File: src/rtl/seg7_pkg.sv
// Shared types and constants for the 7-segment display driver.
// Segment vectors are active-low, bit 0 = segment a, bit 6 = segment g.
package seg7_pkg;

  typedef logic [6:0] seg_t;

  localparam seg_t SEG_BLANK = 7'h7F;
  // Only segment g lit.
  localparam seg_t SEG_DASH  = 7'h3F;

  // Indexed by the 4-bit code: 0-9 digits, A dash, B-F blank.
  localparam seg_t SEG_PATTERNS [16] = '{
    7'h40, 7'h79, 7'h24, 7'h30, 7'h19, 7'h12, 7'h02, 7'h78,
    7'h00, 7'h10, SEG_DASH, SEG_BLANK, SEG_BLANK, SEG_BLANK, SEG_BLANK, SEG_BLANK
  };

endpackage

File: src/rtl/seg7_display_driver_bcd_to_seg.sv
// Combinational 4-bit code to active-low segment decoder.
// Ports:
//   code_i  4-bit BCD/extended code
//   seg_o   active-low segments a..g (bit 0 = a)
module bcd_to_seg
  import seg7_pkg::*;
(
  input  logic [3:0] code_i,
  output logic [6:0] seg_o
);

  assign seg_o = SEG_PATTERNS[code_i];

endmodule

File: src/rtl/seg7_display_driver.sv
// Time-multiplexed common-anode 7-segment display driver.
// Scans N_DIGITS digits, one per slot of SCAN_DIV cycles, with BLANK_CYCLES of
// all-anodes-off at the start of each slot to prevent ghosting. Inputs are
// snapshotted at each slot boundary so mid-slot changes never tear a digit.
// Optional build macro SEG7_LEADING_ZERO_BLANK_EN blanks leading zeros.
// Ports:
//   clk_i          system clock
//   rst_ni         asynchronous active-low reset
//   digits_i       BCD codes, digit k at [4k+3:4k], digit 0 rightmost
//   dp_i           per-digit decimal point request (active-high)
//   blink_mask_i   per-digit blink enable
//   enable_i       display on/off (counters keep running when off)
//   an_o           anode selects, active-low
//   seg_o          segments a..g, active-low
//   dp_n_o         decimal point, active-low
module seg7_display_driver
  import seg7_pkg::*;
#(
  parameter int unsigned CLK_FREQ_HZ  = 100_000_000,
  parameter int unsigned REFRESH_HZ   = 1000,
  parameter int unsigned BLANK_CYCLES = 2,
  parameter int unsigned BLINK_HZ     = 2,
  parameter int unsigned N_DIGITS     = 4
) (
  input  logic                  clk_i,
  input  logic                  rst_ni,
  input  logic [4*N_DIGITS-1:0] digits_i,
  input  logic [N_DIGITS-1:0]   dp_i,
  input  logic [N_DIGITS-1:0]   blink_mask_i,
  input  logic                  enable_i,
  output logic [N_DIGITS-1:0]   an_o,
  output logic [6:0]            seg_o,
  output logic                  dp_n_o
);

  // SCAN_DIV must be >= 4 and BLANK_CYCLES < SCAN_DIV.
  localparam int unsigned SCAN_DIV  = CLK_FREQ_HZ / REFRESH_HZ;
  localparam int unsigned BLINK_DIV = CLK_FREQ_HZ / (2 * BLINK_HZ);
  localparam int unsigned ScanW     = $clog2(SCAN_DIV);
  localparam int unsigned BlinkW    = (BLINK_DIV > 1) ? $clog2(BLINK_DIV) : 1;
  localparam int unsigned IdxW      = (N_DIGITS > 1) ? $clog2(N_DIGITS) : 1;

  logic [ScanW-1:0]      scan_cnt_q, scan_cnt_d;
  logic [IdxW-1:0]       digit_idx_q, digit_idx_d;
  logic [IdxW-1:0]       slot_idx_q, slot_idx_d;
  logic [BlinkW-1:0]     blink_cnt_q, blink_cnt_d;
  logic                  blink_phase_q, blink_phase_d;
  logic [4*N_DIGITS-1:0] digits_snap_q, digits_snap_d;
  logic [N_DIGITS-1:0]   dp_snap_q, dp_snap_d;
  logic [N_DIGITS-1:0]   blink_snap_q, blink_snap_d;
  logic                  snap_valid_q, snap_valid_d;
  logic [N_DIGITS-1:0]   an_q, an_d;
  seg_t                  seg_q, seg_d;
  logic                  dp_n_q, dp_n_d;

  logic                  scan_tc;
  logic                  blink_tc;
  logic [3:0]            cur_code;
  seg_t                  cur_seg;
  logic                  cur_dp;
  logic                  cur_blink;
  logic                  cur_lz;

  // Counter / slot sequencing.
  always_comb begin
    scan_tc       = (scan_cnt_q == ScanW'(SCAN_DIV - 1));
    blink_tc      = (blink_cnt_q == BlinkW'(BLINK_DIV - 1));

    scan_cnt_d    = scan_tc ? '0 : scan_cnt_q + 1'b1;
    digit_idx_d   = digit_idx_q;
    slot_idx_d    = slot_idx_q;
    digits_snap_d = digits_snap_q;
    dp_snap_d     = dp_snap_q;
    blink_snap_d  = blink_snap_q;
    snap_valid_d  = snap_valid_q;

    if (scan_tc) begin
      // The slot that starts now shows the digit digit_idx pointed at; the
      // pointer then moves on for the following slot.
      slot_idx_d    = digit_idx_q;
      digit_idx_d   = (digit_idx_q == IdxW'(N_DIGITS - 1)) ? '0 : digit_idx_q + 1'b1;
      digits_snap_d = digits_i;
      dp_snap_d     = dp_i;
      blink_snap_d  = blink_mask_i;
      snap_valid_d  = 1'b1;
    end

    blink_cnt_d   = blink_tc ? '0 : blink_cnt_q + 1'b1;
    blink_phase_d = blink_tc ? ~blink_phase_q : blink_phase_q;
  end

  assign cur_code  = digits_snap_q[{slot_idx_q, 2'b00} +: 4];
  assign cur_dp    = dp_snap_q[slot_idx_q];
  assign cur_blink = blink_snap_q[slot_idx_q];

  bcd_to_seg u_bcd_to_seg (
    .code_i (cur_code),
    .seg_o  (cur_seg)
  );

`ifdef SEG7_LEADING_ZERO_BLANK_EN
  logic [N_DIGITS-1:0] lz_blank;
  logic                lz_run;

  // lz_run stays set while every digit from the top down to k is a bare zero.
  always_comb begin
    lz_blank = '0;
    lz_run   = 1'b1;
    for (int k = N_DIGITS - 1; k >= 1; k--) begin
      lz_run      = lz_run && (digits_snap_q[4*k +: 4] == 4'h0) && !dp_snap_q[k];
      lz_blank[k] = lz_run;
    end
  end

  assign cur_lz = lz_blank[slot_idx_q];
`else
  assign cur_lz = 1'b0;
`endif

  // Registered outputs, one cycle behind the counter state.
  always_comb begin
    an_d   = '1;
    seg_d  = SEG_BLANK;
    dp_n_d = 1'b1;
    // Nothing is shown until the first snapshot exists.
    if (snap_valid_q && (scan_cnt_q >= ScanW'(BLANK_CYCLES))) begin
      if (enable_i) begin
        an_d[slot_idx_q] = 1'b0;
      end
      if (!(cur_blink && !blink_phase_q) && !cur_lz) begin
        seg_d  = cur_seg;
        dp_n_d = ~cur_dp;
      end
    end
  end

  always_ff @(posedge clk_i or negedge rst_ni) begin
    if (!rst_ni) begin
      scan_cnt_q    <= '0;
      digit_idx_q   <= '0;
      slot_idx_q    <= '0;
      blink_cnt_q   <= '0;
      blink_phase_q <= 1'b1;
      digits_snap_q <= '0;
      dp_snap_q     <= '0;
      blink_snap_q  <= '0;
      snap_valid_q  <= 1'b0;
      an_q          <= '1;
      seg_q         <= SEG_BLANK;
      dp_n_q        <= 1'b1;
    end else begin
      scan_cnt_q    <= scan_cnt_d;
      digit_idx_q   <= digit_idx_d;
      slot_idx_q    <= slot_idx_d;
      blink_cnt_q   <= blink_cnt_d;
      blink_phase_q <= blink_phase_d;
      digits_snap_q <= digits_snap_d;
      dp_snap_q     <= dp_snap_d;
      blink_snap_q  <= blink_snap_d;
      snap_valid_q  <= snap_valid_d;
      an_q          <= an_d;
      seg_q         <= seg_d;
      dp_n_q        <= dp_n_d;
    end
  end

  assign an_o   = an_q;
  assign seg_o  = seg_q;
  assign dp_n_o = dp_n_q;

endmodule
File: config.mk
export PLATFORM = asap7
export DESIGN_NAME = seg7_display_driver
export DESIGN_NICKNAME = d
export VERILOG_FILES = /design/src/rtl/seg7_pkg.sv /design/src/rtl/seg7_display_driver_bcd_to_seg.sv /design/src/rtl/seg7_display_driver.sv
export SDC_FILE = /design/constraint.sdc
export NUM_CORES = 1
export LEC_CHECK = 0
export BUFFER_PORTS_ARGS = -buffer_cell BUFx4_ASAP7_75t_R
export CAP_MARGIN = 20
export CORE_MARGIN = 1
export CORE_UTILIZATION = 64
export CORNER = WC
export CTS_CLUSTER_SIZE = 16
export DETAILED_ROUTE_END_ITERATION = 12
export GPL_TIMING_DRIVEN = 0
export PLACE_DENSITY = 0.94
export SLEW_MARGIN = 10
export SYNTH_ARGS = -nofsm -noshare
export SYNTH_HDL_FRONTEND = slang
export SYNTH_SLANG_ARGS = --single-unit
File: constraint.sdc
# times in ps, capacitances in fF
create_clock -name clk_i -period 825 [get_ports clk_i]
set_clock_uncertainty 10 [all_clocks]
set_input_delay 165 -clock clk_i [delete_from_list [all_inputs] [get_ports clk_i]]
set_output_delay 165 -clock clk_i [all_outputs]
set_load 10 [all_outputs]
==> results of run 1 <==
[logic make-up after synthesis]
kind of cell,count (synthesis),synth area share (%)
other cells,1,0.0720
xor+xnor,22,5.83
compound gates,79,15.9
simple gates,142,21.5
flops,84,52.4
buf+inv,49,4.37
[final cells by class]
cell class | instances | area, sq um
buffer | 17 | 1.25
clock buffer | 11 | 0.904
clock inverter | 5 | 0.437
fill | 413 | 19.1
inverter | 32 | 1.40
multi-input combinational | 243 | 26.2
sequential | 84 | 31.8
tap | 70 | 2.04
tie | 84 | 3.67
timing repair buffer | 40 | 4.52
[metrics by stage]
| step | hold WS (ps) | utilization, % | cell area, sq um | setup slack, ps |
|---|---|---|---|---|
| after floorplan | 68.0 | - | 64.4 | 316 |
| after global placement | 72.4 | 77.0 | 70.3 | 298 |
| after detailed placement | 74.2 | 77.7 | 70.9 | 292 |
| after CTS | 52.4 | 79.1 | 72.3 | 283 |
| after global routing | 47.2 | 79.1 | 72.3 | 273 |
| final | 52.4 | 79.1 | 72.3 | 282 |
[routing by layer]
metal  GRT usage, %  vias up
M7                0        -
M2             21.0     2212
M1                -     1460
M4             2.40       31
M3             19.5      272
M6                0        0
M5             2.90        3
[worst max-delay path by stage]
stage                   start         endpoint  slack, ps
2_1_floorplan  blink_cnt_q[0]  blink_cnt_q[16]        316
3_3_place_gp   blink_cnt_q[0]  blink_cnt_q[16]        298
3_5_place_dp   blink_cnt_q[0]  blink_cnt_q[16]        292
4_1_cts        blink_cnt_q[0]  blink_cnt_q[16]        283
5_1_grt        blink_cnt_q[0]  blink_cnt_q[16]        273
6_report       blink_cnt_q[0]  blink_cnt_q[16]        282
[sequential cells by signal, summed over array words and instances, names as in the netlist]
register / count
blink_cnt_q: 25
scan_cnt_q: 17
digits_snap_q: 16
seg_o: 7
an_o: 4
blink_snap_q: 4
dp_snap_q: 4
digit_idx_q: 2
slot_idx_q: 2
blink_phase_q: 1
dp_n_o: 1
snap_valid_q: 1
[worst register-to-register path: stages, from the launching register on]
cell and delay, ps:
DFFASRHQNx1 129, OR5x1 109, OR4x1 66, BUFx3 43, OR4x1 79, XOR2x2 60, AND2x4 27
[synth_stat cells, types with 2 or more instances]
master and instances:
AND2x2 21, XOR2x2 18, XNOR2x2 3, BUFx2 16, OR3x1 14, OA21x2 28, NAND2x1 46, NOR2x1 4
OA211x2 10, OAI21x1 12, AND3x1 13, OR5x1 7, OR4x1 15, AND4x1 4, AO221x1 2, AOI211x1 4
OR2x2 16, INVx1 32, AO21x1 11, AO211x2 7, DFFASRHQNx1 84, AOI21x1 3
[report_power, final]
| group | switching, mW | total, mW | internal [mW] |
|---|---|---|---|
| Clock | 0.0321 | 0.0475 | 0.0154 |
| Combinational | 0.00450 | 0.00801 | 0.00287 |
| Sequential | 0 | 0.0571 | 0.0569 |
| Total | 0.0366 | 0.113 | 0.0752 |
==> impl_metrics.yaml, run 1 <==
setup_path:
  crit_fanout: 10
  cp-end-kind: "flip-flop"
  ff2ff_setup_slack_ps: 282
  cp_cell_sequence: "OR5x1 -> OR4x1 -> BUFx3 -> OR4x1 -> XOR2x2 -> AND2x4"
  timing_worst_setup_path_type: "reg -> reg"
  cp.buffers_inverters: 1
  crit_arrival_ps: 611
  crit_family: "simple AND/OR/NAND/NOR gates"
  cp_common_cell: "OR4x1"
  ff2ff_path_depth: 6
  timing.rr.start: "blink_cnt_q[0]"
  slowest_delay_ps: 129
  critPathLaunchType: "flip-flop"
  crit_required_ps: 893
  slowest_stage: "DFFASRHQNx1"
  r2r-end: "blink_cnt_q[16]"
  cp.depth: 6
sta:
  slew_viol_final: 0
  fin_crit_ps: 543
  finalCritPeriodShare_pct: 65.8
  hold_viol_final: 0
  fin_setup_tns_ps: 0
  rsz0062_at_grt: "no"
  setup_viol: 0
  tightest_slew_ps: 118
  fmax_mhz: 1840
  max_slew_margin_pct: 63.0
synth:
  synthTopCellsByArea: "DFFASRHQNx1, NAND2x1, XOR2x2, OA21x2, AND2x2"
  netlist_instances: 377
  ys_seq_area_share_pct: 52.4
  async_reset_ff_share_pct: 100
  yosysWarnings: 1
  mappedNetlistArea_sq_um: 60.8
  synth_ff_type: "DFFASRHQNx1"
  synth_area_leader_cell: "DFFASRHQNx1"
  yosysTopAreaCellShare_pct: 52.4
  avgSynthCellArea_sq_um: 0.161
  ys_ff_latch: 84
  ys_types: 29
power_and_ir_drop:
  total_leakage_power_nw: 826
  power_uw: 113
  p_per_area_nw_per_um2: 1560
  peakVddDrop_mv: 0.700
cells_and_area:
  drive_above_1_share_pct: 34.5
  fin_nets: 538
  layout_common_cells: "DFFASRHQNx1, TIEHIx1, NAND2x1"
  final_cells: 586
  syn_to_final_growth_pct: 19.0
  diodes: 0
routing:
  vias: 3978
  wl_m4_um: 109
  wl_m3_um: 517
  drc: 0
  avgRoutedWirePerCell_um: 1.70
  viasPerCell: 6.79
  wl_m2_um: 339
  drt_wl_total_um: 997
  drtPass1Iterations: 4
  top_layer_used: "M6"
  antenna_left: 0
  drt_iter0_drc: 156
die:
  io_pins: 39
  core_region_area_sq_um: 91.3
  rows: 35
  die_height_um: 11.7
  initial_core_util_pct: 66.5
  die_area_sq_um: 138
  die_x_um: 11.7
grt:
  grt-ovfl-total: 0
  grt_pass1_wl_mm: 1.67
  grt_pass1_vias: 3716
  grt_max_degree: 34
  grt_usage_pct: 9.33
clock_network:
  cts_tree: "done"
  clock_latency_ps: 103
  cts.root.buffer_cell: "BUFx2"
  clockBufferDepth: 2
  clock_sinks: 84
  hold_buffers: 0
  cts_buffers: 9
  path_clk_slew_ps: 69
  cts_resized: 0
  cts_max_level: 3
  cts_setup_buffers: 0
placement:
  gp_congestion: 0.557
  dpl.cell_count: 570
  dpl.hpwl_um: 776
  port_buffers: 38
status:
  status: "finished, final reports clean"
run:
  maxCapViolations: 0
min_path:
  min-delay-path-class: "in -> async"
Note: power is estimated with default switching activity, not from simulation.
==> inputs of run 2 (changes only) <==
--- a/config.mk
+++ b/config.mk
@@ -5,15 +5,16 @@
 export SDC_FILE = /design/constraint.sdc
 export NUM_CORES = 1
 export LEC_CHECK = 0
+export ABC_AREA = 1
 export BUFFER_PORTS_ARGS = -buffer_cell BUFx4_ASAP7_75t_R
 export CAP_MARGIN = 20
 export CORE_MARGIN = 1
-export CORE_UTILIZATION = 64
+export CORE_UTILIZATION = 55
 export CORNER = WC
 export CTS_CLUSTER_SIZE = 16
 export DETAILED_ROUTE_END_ITERATION = 12
 export GPL_TIMING_DRIVEN = 0
-export PLACE_DENSITY = 0.94
+export PLACE_DENSITY = 0.86
 export SLEW_MARGIN = 10
 export SYNTH_ARGS = -nofsm -noshare
 export SYNTH_HDL_FRONTEND = slang
==> constraint.sdc (replaced) <==
# times in ps, capacitances in fF
create_clock -name clk_i -period 455 [get_ports clk_i]
set_clock_uncertainty 10 [all_clocks]
set_input_delay 91 -clock clk_i [delete_from_list [all_inputs] [get_ports clk_i]]
set_output_delay 91 -clock clk_i [all_outputs]
set_load 10 [all_outputs]
==> impl_metrics.yaml, run 2 <==
status:
  status: "finished, final reports clean"
routing:
  drc: 0
  drtPass1Iterations: 2
  drt_wl_total_mm: 1.26
  antenna_left: 0
  vias: 4846
  wl_m3_um: 666
  viasPerCell: 6.17
  avgRoutedWirePerCell_um: 1.60
  wl_m4_um: 88
  drt_iter0_drc: 94
  wl_m2_um: 465
sta:
  fmax_mhz: 2290
  fin_crit_ps: 437
  whs_ps: 13.5
  setup_viol: 0
  max_slew_margin_pct: 59.8
  tightest_slew_ps: 129
  finalCritPeriodShare_pct: 96.1
  hold_viol_final: 0
  slew_viol_final: 0
  rsz0062_at_grt: "no"
  fin_setup_tns_ps: 0
synth:
  ys_seq_area_share_pct: 41.7
  netlist_instances: 551
  mappedNetlistArea_sq_um: 76.4
  synth.most_common_cell: "DFFASRHQNx1"
  synthTopCellsByArea: "DFFASRHQNx1, NOR2x1, NAND2x1, XOR2x2, INVx1"
  async_reset_ff_share_pct: 100
  netlist_top_cells_count: "DFFASRHQNx1, NOR2x1, NAND2x1"
  ys_types: 33
  synth_ff_type: "DFFASRHQNx1"
  yosysWarnings: 1
  synth_area_leader_cell: "DFFASRHQNx1"
  ys_ff_latch: 84
  yosysTopAreaCellShare_pct: 41.7
  avgSynthCellArea_sq_um: 0.139
die:
  rows: 43
  die_area_sq_um: 190
  initial_core_util_pct: 56.1
  die_x_um: 13.8
  io_pins: 39
  die_height_um: 13.8
  core_region_area_sq_um: 136
clock_network:
  cts_tree: "done"
  cts_buffers: 9
  cts.root.buffer_cell: "BUFx4"
  clockBufferDepth: 2
  clock_latency_ps: 98
  clock_sinks: 84
  cts_max_level: 3
  path_clk_slew_ps: 39
power_and_ir_drop:
  peakVddDrop_mv: 1.32
  p_per_area_nw_per_um2: 2700
  total_leakage_power_nw: 1020
grt:
  gr-usage-m2_pct: 18.7
  grt_pass1_vias: 4697
  busiest_layer: "M2"
  grt_use_m4_pct: 2.96
  grt_usage_pct: 8.57
  m3_usage_pct: 18.0
  grt-ovfl-total: 0
  grt_pass1_wl_mm: 2.14
  grt_max_degree: 28
cells_and_area:
  top_regs: "blink_cnt_q (25), scan_cnt_q (17), digits_snap_q (16)"
  regMostFlops: "blink_cnt_q"
  fillers: 685
  final_cells: 785
  fin_nets: 721
  largest_register_ff_count: 25
  diodes: 0
  layout_common_cells: "DFFASRHQNx1, TIEHIx1, NOR2x1"
  syn_to_final_growth_pct: 17.4
  drive_above_1_share_pct: 24.3
  stdcell_area_sq_um: 89.6
  multi_input_area_sq_um: 38.5
  seqCellArea_sq_um: 31.8
setup_path:
  crit_fanout: 10
  r2r-end: "digits_snap_q[11]"
  timing_worst_setup_path_type: "reg -> reg"
  ff2ff_setup_slack_ps: 18
  crit_required_ps: 515
  cp-end-kind: "flip-flop"
  ff2ff_path_depth: 6
  crit_arrival_ps: 497
  critPathLaunchType: "flip-flop"
  timing.rr.start: "scan_cnt_q[4]"
placement:
  dpl.hpwl_um: 995
  gp_congestion: 0.555
  port_buffers: 38
  post_dp_cell_area_sq_um: 87.3
  dpl.cell_count: 761
min_path:
  min-delay-path-class: "in -> async"
run:
  maxCapViolations: 0
## run 2: worst max path at each step
stage / startpoint / end / slack [ps] / depth (start not counted)
after floorplan: scan_cnt_q[9] / digits_snap_q[8] / 43 / 6
after global placement: scan_cnt_q[9] / digits_snap_q[12] / 18 / 6
after detailed placement: scan_cnt_q[9] / digits_snap_q[11] / 11 / 6
after CTS: scan_cnt_q[9] / digits_snap_q[11] / 5 / 6
after global routing: scan_cnt_q[1] / digits_snap_q[11] / 1 / 8
final: scan_cnt_q[4] / digits_snap_q[11] / 18 / 6
## run 2: worst max-delay path, cell delays in order, from the launching register on
cell         delay [ps]
DFFASRHQNx1         134
NOR2x1               32
AND4x2               73
INVx2                27
BUFx2                53
OR3x1                60
NAND2x2              18
## run 2: power by group
group | internal, mW | switching, mW | total, mW
Combinational | 0.00615 | 0.00914 | 0.0161
Sequential | 0.119 | 0 | 0.119
Clock | 0.0466 | 0.0599 | 0.107
Total | 0.172 | 0.0690 | 0.242
## run 2: area by class of cell
type,count,share of cell area [%]
Multi-Input combinational cell,367,43.0
Timing Repair Buffer,49,5.99
Sequential cell,84,35.5
Clock inverter,4,0.423
Clock buffer,12,1.53
Inverter,81,4.29
Buffer,18,2.36
Tie cell,84,4.10
Tap cell,86,2.80
## run 2: cell families (layout without fill, tap and decap cells)
kind of cell	Yosys count	after routing	share of synthesized area, %
xor gates and xnor gates	27	27	5.67
buffers and inverters	99	164	7.81
other	1	84	0.0573
and+or+nand+nor	260	260	33.6
DFF	84	84	41.7
AOI/OAI and AO/OA	80	80	11.2
## run 2: per-stage QoR
stage / power, mW / setup WS [ps] / util, %
2_1_floorplan: 0.129 / 43.1 / -
3_3_place_gp: 0.137 / 18.2 / 63.5
3_5_place_dp: 0.139 / 10.7 / 64.2
4_1_cts: 0.243 / 4.83 / 65.5
5_1_grt: 0.250 / 1.49 / 65.9
6_report: 0.242 / 17.8 / 65.9
## run 2: repair_timing
action                     4_1_cts  5_1_grt
hold buffers                     1        0
setup buffers                    0        7
hold endpoints to repair        15        0
setup endpoints to repair        0       10
resized for setup                0        0
## run 2: metal layers
metal / up-vias / share of wire [%]
M6: 0 / 0
M2: 2688 / 37
M5: 0 / 3.0
M1: 1919 / -
M3: 204 / 53
M7: - / 0
M4: 35 / 7.0
==> inputs of run 3 (changes only) <==
--- a/config.mk
+++ b/config.mk
@@ -14,8 +14,8 @@
 export CTS_CLUSTER_SIZE = 16
 export DETAILED_ROUTE_END_ITERATION = 12
 export GPL_TIMING_DRIVEN = 0
-export PLACE_DENSITY = 0.86
-export SLEW_MARGIN = 10
+export PLACE_DENSITY = 0.8
 export SYNTH_ARGS = -nofsm -noshare
 export SYNTH_HDL_FRONTEND = slang
 export SYNTH_SLANG_ARGS = --single-unit
+export TNS_END_PERCENT = 10
==> impl_metrics.yaml, run 3 (synthesis gave the netlist of run 2 again) <==
status:
  status: "finished, final reports clean"
clock_network:
  clock_sinks: 84
  clock_latency_ps: 94
  cts.root.buffer_cell: "BUFx4"
  clockBufferDepth: 2
  cts_resized: 0
  cts_tree: "done"
  cts_buffers: 9
  cts_max_level: 3
  path_clk_slew_ps: 39
setup_path:
  critPathLaunchType: "flip-flop"
  crit_required_ps: 512
  slowest_stage: "DFFASRHQNx1"
  crit_family: "simple AND/OR/NAND/NOR gates"
  cp-end-kind: "flip-flop"
  cp_cell_sequence: "NOR2x2 -> AND4x2 -> INVx2 -> BUFx2 -> OR3x1 -> NAND2x2"
  ff2ff_path_depth: 6
  timing_worst_setup_path_type: "reg -> reg"
  slowest_delay_ps: 128
  cp.buffers_inverters: 2
  cp.depth: 6
  crit_arrival_ps: 495
  crit_fanout: 10
routing:
  drtPass1Iterations: 3
  viasPerCell: 6.19
  drt_iter0_drc: 94
  wl_m4_um: 90
  wl_m3_um: 600
  avgRoutedWirePerCell_um: 1.56
  vias: 4845
  drc: 0
  drt_wl_total_mm: 1.22
  wl_m2_um: 497
  antenna_left: 0
cells_and_area:
  drive_above_1_share_pct: 24.1
  largest_register_ff_count: 25
  diodes: 0
  regMostFlops: "blink_cnt_q"
  top_regs: "blink_cnt_q (25), scan_cnt_q (17), digits_snap_q (16)"
  syn_to_final_growth_pct: 17.0
  layout_common_cells: "DFFASRHQNx1, TIEHIx1, NOR2x1"
  fin_nets: 719
sta:
  slew_viol_final: 0
  fin_crit_ps: 437
  fin_setup_tns_ps: 0
  fmax_mhz: 2290
  whs_ps: 22.2
  tightest_slew_ps: 132
  setup_viol: 0
  setup_slack_ps: 17.5
  max_slew_margin_pct: 58.8
  hold_viol_final: 0
  finalCritPeriodShare_pct: 96.1
  rsz0062_at_grt: "no"
placement:
  dpl.hpwl_um: 916
  port_buffers: 38
  gp_congestion: 0.536
  dpl_worst_slack_ps: 14.9
power_and_ir_drop:
  total_leakage_power_nw: 1010
  peakVddDrop_mv: 1.24
  p_per_area_nw_per_um2: 2730
die:
  die_x_um: 13.8
  rows: 43
  die_height_um: 13.8
  die_area_sq_um: 190
  io_pins: 39
  initial_core_util_pct: 56.1
  core_region_area_sq_um: 136
run:
  maxCapViolations: 0
grt:
  grt_pass1_wl_mm: 2.04
  grt-ovfl-total: 0
  grt_max_degree: 85
  grt_pass1_vias: 4521
  grt_usage_pct: 8.17
min_path:
  min-delay-path-class: "in -> async"
-- run 3: path summary, 6_finish.rpt --
check | startpoint | slack [ps] | to
max in group asynchronous | rst_ni | 291 | blink_phase_q
worst min-delay path | rst_ni | 22 | blink_cnt_q[19]
worst max-delay path | scan_cnt_q[10] | 18 | digits_snap_q[9]
min in group clk_i | digits_i[15] | 36 | digits_snap_q[15]
worst min register to register | blink_cnt_q[0] | 73 | blink_cnt_q[0]
worst max register to register | scan_cnt_q[10] | 18 | digits_snap_q[9]
-- run 3: power breakdown --
part           total [mW]  switching [mW]  internal, mW
Combinational      0.0154         0.00888       0.00570
Clock               0.109          0.0575        0.0519
Sequential          0.119               0         0.119
Total               0.244          0.0664         0.177
-- run 3: metrics by stage --
stage          cell area, sq um  std cells  total power, mW  utilization, %
2_1_floorplan              80.0        634            0.129               -
3_3_place_gp               86.4        758            0.137            63.5
3_5_place_dp               86.4        758            0.137            63.5
4_1_cts                    88.2        774            0.244            64.8
5_1_grt                    89.4        783            0.252            65.7
6_report                   89.4        783            0.244            65.7
-- run 3: metal layers --
metal / global-route usage (%) / part of all wire, %
M2: 19.7 / 41
M3: 15.8 / 49
M4: 1.95 / 7.4
M5: 2.72 / 2.7
M6: 0 / 0
M7: 0 / 0
-- run 3: area by class of cell --
type                            count  area [sq um]
Sequential cell                    84          31.8
Timing Repair Buffer               47          5.03
Fill cell                         675          46.7
Buffer                             18          2.11
Multi-Input combinational cell    367          38.5
Tap cell                           86          2.51
Clock inverter                      2         0.190
Tie cell                           84          3.67
Inverter                           81          3.85
Clock buffer                       14          1.62
-- run 3: worst register-to-register path: stages (launching register included) --
cell         delay, ps
DFFASRHQNx1        128
NOR2x2              38
AND4x2              74
INVx2               27
BUFx2               51
OR3x1               62
NAND2x2             20
-- run 3: what timing repair did --
item,4_1_cts,5_1_grt
hold buffers,0,1
setup buffers,0,6
hold endpoints to repair,0,11
endpoints found under the setup margin,0,11
